`config.mk`:
```
export PLATFORM = ihp-sg13g2
export DESIGN_NAME = booth_multiplier_seq
export DESIGN_NICKNAME = d
export VERILOG_FILES = /design/src/rtl/booth_pkg.sv /design/src/rtl/booth_step.sv /design/src/rtl/booth_multiplier_seq.sv
export SDC_FILE = /design/constraint.sdc
export NUM_CORES = 1
export LEC_CHECK = 0
export BUFFER_PORTS_ARGS = -buffer_cell sg13g2_buf_2
export CORE_UTILIZATION = 25
export CTS_CLUSTER_SIZE = 7
export DETAILED_ROUTE_END_ITERATION = 10
export GPL_TIMING_DRIVEN = 0
export PLACE_DENSITY = 0.38
export SYNTH_ARGS = -nofsm -noshare
export SYNTH_HDL_FRONTEND = slang
export SYNTH_SLANG_ARGS = --single-unit
```
`constraint.sdc`:
```
create_clock -name clk -period 2.4 [get_ports clk]
set_input_delay 0.12 -clock clk [delete_from_list [all_inputs] [get_ports clk]]
set_output_delay 0.12 -clock clk [all_outputs]
set_load 0.05 [all_outputs]
```
`src/rtl/booth_pkg.sv`:
```
// Shared types and helpers for the sequential radix-2 Booth multiplier.
// Optional build macro used by the top: BOOTH_EARLY_TERM_EN.
package booth_pkg;

    typedef enum logic [1:0] {
        IDLE = 2'd0,
        RUN  = 2'd1,
        DONE = 2'd2
    } state_t;

    typedef enum logic [1:0] {
        OP_NOP = 2'd0,
        OP_ADD = 2'd1,
        OP_SUB = 2'd2
    } booth_op_t;

    // Booth recoding of the current multiplier bit pair {Q[0], q_1}.
    function automatic booth_op_t booth_decode(input logic q0, input logic q_1);
        case ({q0, q_1})
            2'b10:   return OP_SUB;
            2'b01:   return OP_ADD;
            default: return OP_NOP;
        endcase
    endfunction

    // Extra top bit when widening an operand to WIDTH+1: sign bit or zero.
    function automatic logic ext_msb(input logic msb, input logic signed_mode);
        return msb & signed_mode;
    endfunction

endpackage

```
`src/rtl/booth_step.sv`:
```
// One radix-2 Booth iteration: conditional add/sub of M into A, then an
// arithmetic right shift of {A, Q, q_1}.
module booth_step
    import booth_pkg::*;
#(
    parameter int W1 = 9
) (
    input  logic [W1-1:0] a,
    input  logic [W1-1:0] q,
    input  logic          q_1,
    input  logic [W1-1:0] m,
    output logic [W1-1:0] a_next,
    output logic [W1-1:0] q_next,
    output logic          q_1_next
);

    logic [W1-1:0] sum;

    always_comb begin
        sum = a;
        case (booth_decode(q[0], q_1))
            OP_ADD:  sum = a + m;
            OP_SUB:  sum = a - m;
            default: sum = a;
        endcase
    end

    genvar gi;
    generate
        for (gi = 0; gi < W1 - 1; gi++) begin : g_shift
            assign a_next[gi] = sum[gi + 1];
            assign q_next[gi] = q[gi + 1];
        end
    endgenerate

    // A keeps its sign bit; A's LSB falls into the top of Q.
    assign a_next[W1-1] = sum[W1-1];
    assign q_next[W1-1] = sum[0];
    assign q_1_next     = q[0];

endmodule

```
`src/rtl/booth_multiplier_seq.sv`:
```
// Iterative radix-2 Booth multiplier, one step per clock, valid/ready on both sides.
// Define BOOTH_EARLY_TERM_EN to finish in one cycle once the remaining multiplier bits are uniform.
module booth_multiplier_seq
    import booth_pkg::*;
#(
    parameter int WIDTH = 8
) (
    input  logic               clk,
    input  logic               rst,
    input  logic               in_valid,
    output logic               in_ready,
    input  logic [WIDTH-1:0]   md,
    input  logic [WIDTH-1:0]   mr,
    input  logic               signed_mode,
    output logic               out_valid,
    input  logic               out_ready,
    output logic [2*WIDTH-1:0] product,
    output logic               busy
);

    localparam int W1    = WIDTH + 1;
    localparam int CNT_W = $clog2(WIDTH + 2);

    state_t               state_reg;
    logic [W1-1:0]        a_reg;
    logic [W1-1:0]        q_reg;
    logic                 q_1_reg;
    logic [W1-1:0]        m_reg;
    logic [CNT_W-1:0]     count_reg;
    logic [2*WIDTH-1:0]   product_reg;
    logic                 out_valid_reg;

    logic [W1-1:0]        a_next;
    logic [W1-1:0]        q_next;
    logic                 q_1_next;
    logic [2*WIDTH-1:0]   product_next;

    booth_step #(.W1(W1)) u_step (
        .a        (a_reg),
        .q        (q_reg),
        .q_1      (q_1_reg),
        .m        (m_reg),
        .a_next   (a_next),
        .q_next   (q_next),
        .q_1_next (q_1_next)
    );

    // Low 2*WIDTH bits of {A, Q} after the final step.
    assign product_next = {a_next[WIDTH-2:0], q_next};

`ifdef BOOTH_EARLY_TERM_EN
    logic [W1-1:0]          rem_mask;
    logic                   early_term;
    logic [CNT_W-1:0]       shift_amt;
    logic signed [2*W1:0]   work_shifted;

    // After count_reg steps the unprocessed multiplier bits sit in Q[W1-1-count:0].
    assign rem_mask     = {W1{1'b1}} >> count_reg;
    assign early_term   = q_1_reg ? ((q_reg | ~rem_mask) == {W1{1'b1}})
                                  : ((q_reg & rem_mask) == '0);
    assign shift_amt    = CNT_W'(W1) - count_reg;
    assign work_shifted = $signed({a_reg, q_reg, q_1_reg}) >>> shift_amt;
`endif

    always_ff @(posedge clk) begin
        if (rst) begin
            state_reg     <= IDLE;
            a_reg         <= '0;
            q_reg         <= '0;
            q_1_reg       <= 1'b0;
            m_reg         <= '0;
            count_reg     <= '0;
            product_reg   <= '0;
            out_valid_reg <= 1'b0;
        end else begin
            case (state_reg)
                IDLE: begin
                    if (in_valid) begin
                        a_reg     <= '0;
                        q_reg     <= {ext_msb(mr[WIDTH-1], signed_mode), mr};
                        q_1_reg   <= 1'b0;
                        m_reg     <= {ext_msb(md[WIDTH-1], signed_mode), md};
                        count_reg <= '0;
                        state_reg <= RUN;
                    end
                end
                RUN: begin
`ifdef BOOTH_EARLY_TERM_EN
                    if (early_term) begin
                        {a_reg, q_reg, q_1_reg} <= work_shifted;
                        product_reg             <= work_shifted[2*WIDTH:1];
                        out_valid_reg           <= 1'b1;
                        state_reg               <= DONE;
                    end else
`endif
                    begin
                        a_reg     <= a_next;
                        q_reg     <= q_next;
                        q_1_reg   <= q_1_next;
                        count_reg <= count_reg + CNT_W'(1);
                        if (count_reg == CNT_W'(WIDTH)) begin
                            product_reg   <= product_next;
                            out_valid_reg <= 1'b1;
                            state_reg     <= DONE;
                        end
                    end
                end
                DONE: begin
                    if (out_ready) begin
                        out_valid_reg <= 1'b0;
                        state_reg     <= IDLE;
                    end
                end
                default: begin
                    out_valid_reg <= 1'b0;
                    state_reg     <= IDLE;
                end
            endcase
        end
    end

    assign in_ready  = (state_reg == IDLE);
    assign busy      = (state_reg != IDLE);
    assign out_valid = out_valid_reg;
    assign product   = product_reg;

endmodule

```
==> metrics.md, run 1 <==
| Metric | Value |
|---|---|
| Status | `finished, final reports clean` |
| Vias in the first global route | `between 3000 and 4000` |
| Worst flop-to-flop path startpoint | `q_reg[0]` |
| CTS Buf Count | `9` |
| Clock Path Buffers | `2` |
| Die area | `33980 um2` |
| Root buf cell | `buf_8` |
| I/O Pins | `40` |
| RSZ-0062 raised after global routing | `false` |
| Tcrit/Tclk final | `89.76%` |
| #FFs+latches synth | `50` |
| Share of cells above drive strength 1 | `12.67%` |
| Hold buffer count at CTS | `0` |
| Worst-Skew Late Latency | `180 ps` |
| Leakage power total | `0.9683 uW` |
| Drt pass-1 iters | `4` |
| RD Place Congestion | `about 0.47` |
| Syn-to-layout area delta | `20.47%` |
| WS Path Type | `flop to flop` |
| Flip-flop and latch area | `2449 um2` |
| Vias per cell | `roughly 5.6` |
| Syn Inst Count | `385` |
| Initial DRC count | `97` |
| CP Launch Type | `flop` |
| Metal3 wire len | `5.923 mm` |
| Core Area | `between 20000 and 25000 um2` |
| Worst Hold Launch | `md[0]` |
| Hold/Removal Path Class | `input port to flop` |
| Vias | `2859` |
| Final Hold Viols | `0` |
| Global-route wire length before repair | `19.66 mm` |
| Crit path launch | `q_reg[0]` |
| Largest stage delay, worst path | `approximately 250 ps` |
| # fillers | `1521` |
| Crit-path leading delay family | `simple AND/OR/NAND/NOR gates` |
| Die span in x | `184.3 um` |
| Final clock skew | `roughly 3.1 ps` |
| Top cell by count, worst path | `xnor2_1` |
| IO buf count | `38` |
| Worst Path Buf+Inv | `3` |
| Area of the multi-input gates | `2820 um2` |
| CTS tree | `done` |
| Avg Cell Area, Syn | `14.48 um2` |
| Clock transition at path regs | `30 ps` |
| Fin crit period | `2154 ps` |
| Fmax | `464.2 MHz` |
| CP arrival | `2210 ps` |
| Largest register FFs | `16` |
| Synth cell types | `37` |
| Slowest stage cell on the critical path | `dfrbpq_1` |
| Nets@finish | `530` |
| Pin count of the biggest net entering global routing | `9` |
| Final TNS setup | `0 ps` |
| Pins over their slew limit | `0` |
| Sequential area share after synthesis | `43.93%` |
| CP cell instances | `nor2b_2, buf_8, buf_1, nor2_2, xnor2_1, or2_1, a221oi_1, nand3_1, buf_4, and4_1, nor4_2, xnor2_1, a21oi_1` |
| Wl on Metal2 | `6.694 mm` |
| TAP cells | `0` |
| WL per Instance | `24.86 um` |
| TritonCTS Sinks | `50` |
| DRT Wirelength | `12.76 mm` |
| Max-slew headroom | `86.85%` |
| Final Setup Violations | `0` |
| Worst vdd ir | `2888 uV` |
| Metal4 WL post-DR | `approximately 140 um` |
| Pwr Density | `about 290 nW/um2` |
| Starting density of the core | `roughly 25%` |
| Endpoint class of the critical path | `flop` |
| Diodes inserted | `0` |
| Worst slew pin tran | `approximately 330 ps` |
| Max-fanout violation count | `0` |
| CP required | `roughly 2500 ps` |
| Final ANT Viol Nets | `0` |
| Crit path max fanout | `8` |
| Initial antenna violation count | `0` |
| DRC violations left | `0` |
| Post-cts repair resize count | `0` |
| Post-CTS Setup Bufs | `0` |
| Overflow after GRT | `0` |
| Mapped Area | `5576 um2` |
| Synth warnings | `1` |
| GRT Util Overall | `5.260%` |
| Die Height | `184.3 um` |
| Dpl hpwl | `10.30 mm` |
| Max cap viols | `0` |
| Design Power | `~2000 uW` |
| # H-tree levels | `3` |
| FP Rows | `39` |
## stage by stage
| step | utilization [%] | std cells | worst slack (ps) | instance area, um2 | hold slack [ps] |
|---|---|---|---|---|---|
| finish | 30.62 | 513 | 245.8 | 6717 | 107.0 |
| global route | 30.62 | 513 | 34.86 | 6717 | 91.27 |
| CTS | 30.45 | 509 | 103.1 | 6681 | 96.79 |
| detailed placement | 29.34 | 494 | 113.5 | 6436 | 290.5 |
| global placement | 28.61 | 472 | 328.3 | 6276 | 287.4 |
| floorplan | - | 434 | 672.1 | 5931 | 225.8 |
## logic make-up (layout without fill, tap and decap cells)
family | Yosys count | after routing | synth area share, %
other | 1 | 50 | 0.1302
xor gates and xnor gates | 17 | 17 | 4.426
and+or+nand+nor | 182 | 182 | 28.12
muxes | 2 | 2 | 0.6834
DFF | 50 | 50 | 43.93
buffers and inverters | 33 | 112 | 5.370
AOI/OAI and AO/OA | 100 | 100 | 17.34
## power breakdown
part	switching (uW)	internal [uW]	total, uW
Combinational	160	107	267
Clock	226	284	510
Sequential	14.6	1150	1170
## tightest hold or removal path: stages
cell and delay (ps):
buf_2 60, nand2_1 30, a21oi_1 50
## layout make-up
type                            count  share of cell area, %
Tie cell                           50                  5.402
Timing Repair Buffer               64                  8.050
Clock inverter                      6                 0.4862
Inverter                           12                 0.9724
Sequential cell                    50                  36.47
Buffer                             21                  3.485
Multi-Input combinational cell    301                  41.98
Clock buffer                        9                  3.160
## layer usage
metal,track usage [%],part of all wire [%],vias up
Metal5,0,0,-
Metal4,0,1.1,0
Metal3,8.999,46,27
Metal2,12.36,52,1270
Metal1,-,-,1562
## placed cells by master, fill, tap and decap left out, drive strengths merged, types with 9 or more instances in the layout
| master | Yosys | final |
|---|---|---|
| a22oi | 9 | 9 |
| nor3 | 10 | 10 |
| a21oi | 59 | 59 |
| xnor2 | 13 | 13 |
| inv | 12 | 18 |
| tiehi | 1 | 50 |
| dfrbpq | 50 | 50 |
| nor2 | 42 | 42 |
| buf | 21 | 94 |
| o21ai | 22 | 22 |
| nand2 | 71 | 71 |
## cells in the mapped netlist
master | n | share of area (%)
xor2_1 | 4 | 1.0
nand3b_1 | 2 | 0.46
buf_8 | 4 | 1.7
or2_1 | 5 | 0.81
inv_1 | 12 | 1.2
nand4_1 | 4 | 0.78
nand2_1 | 71 | 9.2
nor3_1 | 10 | 1.6
nand2b_1 | 5 | 0.81
nor4_1 | 4 | 0.78
and4_1 | 1 | 0.26
nand3_1 | 8 | 1.3
or3_1 | 2 | 0.46
buf_4 | 2 | 0.52
a22oi_1 | 9 | 1.8
a221oi_1 | 4 | 1.0
buf_1 | 14 | 1.8
o21ai_1 | 22 | 3.6
nor2_1 | 41 | 5.3
a21o_1 | 6 | 1.4
a21oi_1 | 59 | 9.6
or2_2 | 1 | 0.20
nor2b_1 | 7 | 1.1
and3_1 | 3 | 0.68
nor4_2 | 3 | 1.2
or3_2 | 2 | 0.52
mux2_1 | 1 | 0.33
dfrbpq_1 | 50 | 44
and2_1 | 8 | 1.3
buf_2 | 1 | 0.16
tiehi | 1 | 0.13
or4_1 | 2 | 0.52
nor2_2 | 1 | 0.20
xnor2_1 | 13 | 3.4
mux2_2 | 1 | 0.36
nor2b_2 | 1 | 0.23
and4_2 | 1 | 0.29
## worst paths after layout
kind	to	slack, ps	depth (start not counted)
setup reg to reg	product[15]	250	13
hold / removal	m_reg[0]	110	3
hold reg to reg	product[1]	290	2
setup / recovery	product[15]	250	13
No activity file was read; power rests on OpenSTA's default activity.
==> inputs of run 2 (changes only) <==
--- a/config.mk
+++ b/config.mk
@@ -6,11 +6,13 @@
 export NUM_CORES = 1
 export LEC_CHECK = 0
 export BUFFER_PORTS_ARGS = -buffer_cell sg13g2_buf_2
+export CELL_PAD_IN_SITES_DETAIL_PLACEMENT = 0
+export CELL_PAD_IN_SITES_GLOBAL_PLACEMENT = 1
 export CORE_UTILIZATION = 25
 export CTS_CLUSTER_SIZE = 7
 export DETAILED_ROUTE_END_ITERATION = 10
 export GPL_TIMING_DRIVEN = 0
-export PLACE_DENSITY = 0.38
+export PLACE_DENSITY = 0.46
 export SYNTH_ARGS = -nofsm -noshare
 export SYNTH_HDL_FRONTEND = slang
 export SYNTH_SLANG_ARGS = --single-unit
==> metrics.md, run 2 (synthesized netlist as in run 1, its figures left out) <==
| Metric | Value |
|---|---|
| Die span in x | `184.3 um (unchanged)` |
| CP arrival | `2200 ps (about the same)` |
| Post-cts repair resize count | `0 (unchanged)` |
| WHS | `78.37 ps (-28.68 ps)` |
| Syn-to-layout area delta | `20.73%` |
| Final clock skew | `6.713 ps (+3.570 ps)` |
| Area of the multi-input gates | `2820 um2 (unchanged)` |
| Global-route wire length before repair | `21.05 mm (+7.1%)` |
| RSZ-0062 raised after global routing | `false` |
| Die area | `33980 um2 (unchanged)` |
| TAP cells | `0 (unchanged)` |
| Vias per cell | `5.590 (+0.31%)` |
| Setup ws final | `252.6 ps (+6.875 ps)` |
| Pins over their slew limit | `0 (unchanged)` |
| Root buf cell | `buf_8` |
| Vias in the first global route | `3075 (+0.85%)` |
| RD Place Congestion | `0.4620 (-1.8%)` |
| Reg2Reg Setup Slack | `250 ps (about the same)` |
| Hold buffer count at CTS | `0 (unchanged)` |
| Final ANT Viol Nets | `0 (unchanged)` |
| Max cap viols | `0 (unchanged)` |
| Diodes inserted | `0 (unchanged)` |
| Flip-flop and latch area | `2449 um2 (unchanged)` |
| Status | `finished, final reports clean` |
| Wl on Metal2 | `7.030 mm (+5.0%)` |
| Max-slew headroom | `87.00% (+0.15 points)` |
| CTS tree | `done` |
| WS Path Type | `flop to flop` |
| Core Area | `21940 um2 (unchanged)` |
| Largest register FFs | `16 (unchanged)` |
| Final TNS setup | `0 ps (unchanged)` |
| Share of cells above drive strength 1 | `12.62% (-0.049 points)` |
| Worst slew pin tran | `326.0 ps (-3.770 ps)` |
| IO buf count | `38 (unchanged)` |
| I/O Pins | `40 (unchanged)` |
| Metal4 WL post-DR | `98 um (-28%)` |
| Clock Path Buffers | `2 (unchanged)` |
| DRC violations left | `0 (unchanged)` |
| Post-CTS Setup Bufs | `0 (unchanged)` |
| Final Hold Viols | `0 (unchanged)` |
| Die Height | `184.3 um (unchanged)` |
| Endpoint class of the critical path | `flop` |
| DP Cell Count | `494 (unchanged)` |
| TritonCTS Sinks | `50 (unchanged)` |
| WL per Instance | `26.31 um (+5.8%)` |
| Starting density of the core | `25.42% (unchanged)` |
| CTS Buf Count | `9 (unchanged)` |
| # fillers | `1559 (+2.5%)` |
| Fmax | `465.7 MHz (+0.32%)` |
| Hold/Removal Path Class | `input port to flop` |
| Non-filler cells, final | `515 (+0.39%)` |
| # H-tree levels | `3 (unchanged)` |
| GRT Util Overall | `5.655% (+0.40 points)` |
| Final Setup Violations | `0 (unchanged)` |
| Metal3 wire len | `6.419 mm (+8.4%)` |
| Max-fanout violation count | `0 (unchanged)` |
| Initial DRC count | `83 (-14%)` |
| Dpl hpwl | `10.70 mm (+3.8%)` |
| Nets@finish | `532 (+0.38%)` |
| Crit path launch | `q_reg[0]` |
| Drt pass-1 iters | `4 (unchanged)` |
| Worst vdd ir | `6255 uV (+120%)` |
| CP required | `2450 ps (about the same)` |
| Clock transition at path regs | `30 ps (about the same)` |
| Most frequent cells in the layout | `nand2_1 (71), a21oi_1 (59), dfrbpq_1 (50), tiehi (50)` |
| Pwr Density | `291.6 nW/um2 (+0.60%)` |
| FP Rows | `39 (unchanged)` |
| Worst flop-to-flop path startpoint | `q_reg[0]` |
| Crit path max fanout | `8 (unchanged)` |
| Commonest non-fill, non-tap cell in the layout | `nand2_1` |
| Initial antenna violation count | `0 (unchanged)` |
| Worst Hold Launch | `rst` |
| Overflow after GRT | `0 (unchanged)` |
| Pin count of the biggest net entering global routing | `9 (unchanged)` |
| DRT Wirelength | `13.55 mm (+6.2%)` |
| CP Launch Type | `flop` |
| Vias | `2879 (+0.70%)` |
| Pre-CTS WS | `48.85 ps (-64.69 ps)` |
| Leakage power total | `0.9587 uW (-1.0%)` |
| Worst-Skew Late Latency | `190 ps (about the same)` |
| Tcrit/Tclk final | `89.47% (-0.29 points)` |
| Fin crit period | `2147 ps (-6.875 ps)` |
## run 2: cell count changes in the layout (fill, tap and decap cells not counted), sizes merged
cell	before	now
buf	94	96
## run 2: worst max-delay path: stages, from the launching register on
cell      delay [ps]
dfrbpq_1         250
nor2b_2          200
buf_8            110
buf_1            170
nor2_2            80
xnor2_1          170
or2_1            140
a221oi_1         180
nand3_1          120
buf_4            110
and4_1           100
nor4_2           180
xnor2_1          140
a21oi_1           90
## run 2: final cells by class
class                   count  area share, %
flip-flops and latches     50          36.39
plain buffers              21          3.477
repair buffers             66          8.248
inverters                  12         0.9704
clock buffers               9          3.154
clock inverters             6         0.4852
multi-input cells         301          41.89
tie cells                  50          5.391
## run 2: report_power, final
part           switching (uW)  internal, uW
sequential               14.2          1150
combinational             164           109
clock                     236           284
total                     414          1550
## run 2: layer usage
| metal | vias up | share of wire (%) | GRT usage [%] |
|---|---|---|---|
| Metal1 | 1564 | - | - |
| Metal2 | 1291 | 52 | 13.14 |
| Metal3 | 24 | 47 | 9.790 |
| Metal4 | 0 | 0.72 | 0 |
| Metal5 | - | 0 | 0 |
## run 2: worst paths after layout
path,cells past startpoint,end
min reg2reg,2,product[0]
max reg2reg,13,product[15]
max,13,product[15]
min,2,product[8]
## run 2: metrics by stage
| stage | instance area (um2) | utilization (%) | power (uW) |
|---|---|---|---|
| finish | 6731 | 30.69 | 1963 |
| global route | 6731 | 30.69 | 2055 |
| CTS | 6681 | 30.45 | 1976 |
| detailed placement | 6436 | 29.34 | 1448 |
| global placement | 6276 | 28.61 | 1436 |
| floorplan | 5931 | - | 1366 |
==> inputs of run 3 (changes only) <==
--- a/config.mk
+++ b/config.mk
@@ -13,6 +13,7 @@
 export DETAILED_ROUTE_END_ITERATION = 10
 export GPL_TIMING_DRIVEN = 0
 export PLACE_DENSITY = 0.46
+export SLEW_MARGIN = 20
 export SYNTH_ARGS = -nofsm -noshare
 export SYNTH_HDL_FRONTEND = slang
 export SYNTH_SLANG_ARGS = --single-unit
==> constraint.sdc (replaced) <==
create_clock -name clk -period 2.1 [get_ports clk]
set_input_delay 0.21 -clock clk [delete_from_list [all_inputs] [get_ports clk]]
set_output_delay 0.21 -clock clk [all_outputs]
set_load 0.05 [all_outputs]
==> metrics.md, run 3 (synthesized netlist as in run 1, its figures left out) <==
| Metric | Value |
|---|---|
| Status | `finished, final reports clean` |
| IO buf count | `38 (unchanged)` |
| Nets@finish | `542 (+1.9%)` |
| WHS | `167.6 ps (+89.24 ps)` |
| Fmax | `505.0 MHz (+8.4%)` |
| CP arrival | `2050 ps (-150 ps)` |
| Root buf cell | `buf_8` |
| Vias in the first global route | `3080 (+0.16%)` |
| Design Power | `2264 uW (+15%)` |
| TritonCTS Sinks | `50 (unchanged)` |
| WL per Instance | `25.97 um (-1.3%)` |
| RSZ-0062 raised after global routing | `true` |
| Overflow after GRT | `0 (unchanged)` |
| Worst slew pin tran | `370.0 ps (+44.00 ps)` |
| Largest register FFs | `16 (unchanged)` |
| Final ANT Viol Nets | `0 (unchanged)` |
| Final Setup Violations | `0 (unchanged)` |
| I/O Pins | `40 (unchanged)` |
| Diodes inserted | `0 (unchanged)` |
| TAP cells | `0 (unchanged)` |
| Crit path max fanout | `6 (-2)` |
| Core Area | `21940 um2 (unchanged)` |
| Most frequent cells in the layout | `nand2_1 (70), a21oi_1 (57), tiehi (50), buf_1 (47), dfrbpq_1 (47)` |
| Final TNS setup | `0 ps (unchanged)` |
| Commonest non-fill, non-tap cell in the layout | `nand2_1` |
| FP Rows | `39 (unchanged)` |
| Final Hold Viols | `0 (unchanged)` |
| Max cap viols | `0 (unchanged)` |
| CTS Buf Count | `9 (unchanged)` |
| Share of cells above drive strength 1 | `14.86% (+2.2 points)` |
| Vias | `2933 (+1.9%)` |
| Pins over their slew limit | `0 (unchanged)` |
| WS Path Type | `flop to flop` |
| Initial DRC count | `107 (+29%)` |
| Die area | `33980 um2 (unchanged)` |
| Core Util, Final | `31.23% (+0.55 points)` |
| Worst vdd ir | `7150 uV (+14%)` |
| Die Height | `184.3 um (unchanged)` |
| Starting density of the core | `25.42% (unchanged)` |
| Dpl hpwl | `10.70 mm (unchanged)` |
| Fin crit period | `1980 ps (-167.3 ps)` |
| Global-route wire length before repair | `21.12 mm (+0.31%)` |
| Endpoint class of the critical path | `flop` |
| Leakage power total | `0.9542 uW (-0.47%)` |
| Setup ws final | `119.9 ps (-132.7 ps)` |
| Pin count of the biggest net entering global routing | `9 (unchanged)` |
| Pwr Density | `330.4 nW/um2 (+13%)` |
| Max-slew headroom | `85.24% (-1.8 points)` |
| CP Launch Type | `flop` |
| Tcrit/Tclk final | `94.29% (+4.8 points)` |
| # H-tree levels | `3 (unchanged)` |
| CP required | `2170 ps (-280 ps)` |
| Die span in x | `184.3 um (unchanged)` |
| Clock transition at path regs | `40 ps (about the same)` |
| Vias per cell | `5.587 (about the same)` |
| Worst-Skew Late Latency | `190 ps (about the same)` |
| Pre-CTS WS | `-251.2 ps (-300.0 ps)` |
| Hold/Removal Path Class | `input port to flop` |
| Drt pass-1 iters | `4 (unchanged)` |
| Initial antenna violation count | `0 (unchanged)` |
| DRC violations left | `0 (unchanged)` |
| Clock Path Buffers | `2 (unchanged)` |
| Final clock skew | `5.789 ps (-0.9241 ps)` |
| RD Place Congestion | `0.4620 (unchanged)` |
| Max-fanout violation count | `0 (unchanged)` |
| DRT Wirelength | `13.63 mm (+0.63%)` |
| CTS tree | `done` |
| Syn-to-layout area delta | `22.88%` |
| GRT Util Overall | `5.679% (+0.023 points)` |
==> run 3: changes by cell type in the layout (fill, tap and decap cells not counted), sizes merged <==
cell and change:
buf +10
==> run 3: critical path: stages (launching register included) <==
cell and delay (ps):
dfrbpq_2 220, nor2b_2 110, buf_2 110, o21ai_1 180, and3_1 190, and2_2 130
nor3_1 60, nor4_2 240, buf_1 120, buf_1 60, a22oi_1 50, o21ai_1 160
nor2_1 70, or3_1 140
==> run 3: what timing repair did <==
| item | in CTS | in global routing |
|---|---|---|
| setup buffers | 5 | 11 |
| setup endpoints to repair | 6 | 15 |
| pin swaps | 2 | 12 |
| gates resized for setup | 3 | 10 |
| cloned | 0 | 0 |
| hold buffers | 0 | 0 |
==> run 3: where the power goes <==
group / switching, uW / internal (uW)
Sequential: 16.5 / 1320
Clock: 269 / 324
Combinational: 194 / 139
Total: 480 / 1780
==> run 3: path summary, 6_finish.rpt <==
| path | startpoint | slack [ps] | endpoint | cells after the start |
|---|---|---|---|---|
| max | q_reg[0] | 120 | a_reg[7] | 13 |
| min | rst | 170 | product[8] | 2 |
| max reg2reg | q_reg[0] | 120 | a_reg[7] | 13 |
| min reg2reg | product[0] | 290 | product[0] | 2 |
==> run 3: cell type report <==
| cell class | count | area [um2] |
|---|---|---|
| tie | 50 | 362.9 |
| fill | 1548 | 15080 |
| timing repair buffer | 76 | 640.5 |
| sequential | 50 | 2455 |
| buffer | 21 | 234.1 |
| multi-input combinational | 301 | 2849 |
| inverter | 12 | 65.32 |
| clock inverter | 6 | 32.66 |
| clock buffer | 9 | 212.3 |
==> run 3: routing by layer <==
layer | GRT usage (%) | vias up | wire length, um
Metal1 | - | 1584 | -
Metal2 | 13.25 | 1319 | 6979
Metal3 | 9.790 | 30 | 6482
Metal4 | 0 | 0 | 171
Metal5 | 0 | - | 0
==> run 3: stage by stage <==
step	cells	cell area, um2
3_5_place_dp	494	6436
6_report	525	6851
3_3_place_gp	472	6276
4_1_cts	514	6742
5_1_grt	525	6851
2_1_floorplan	434	5931
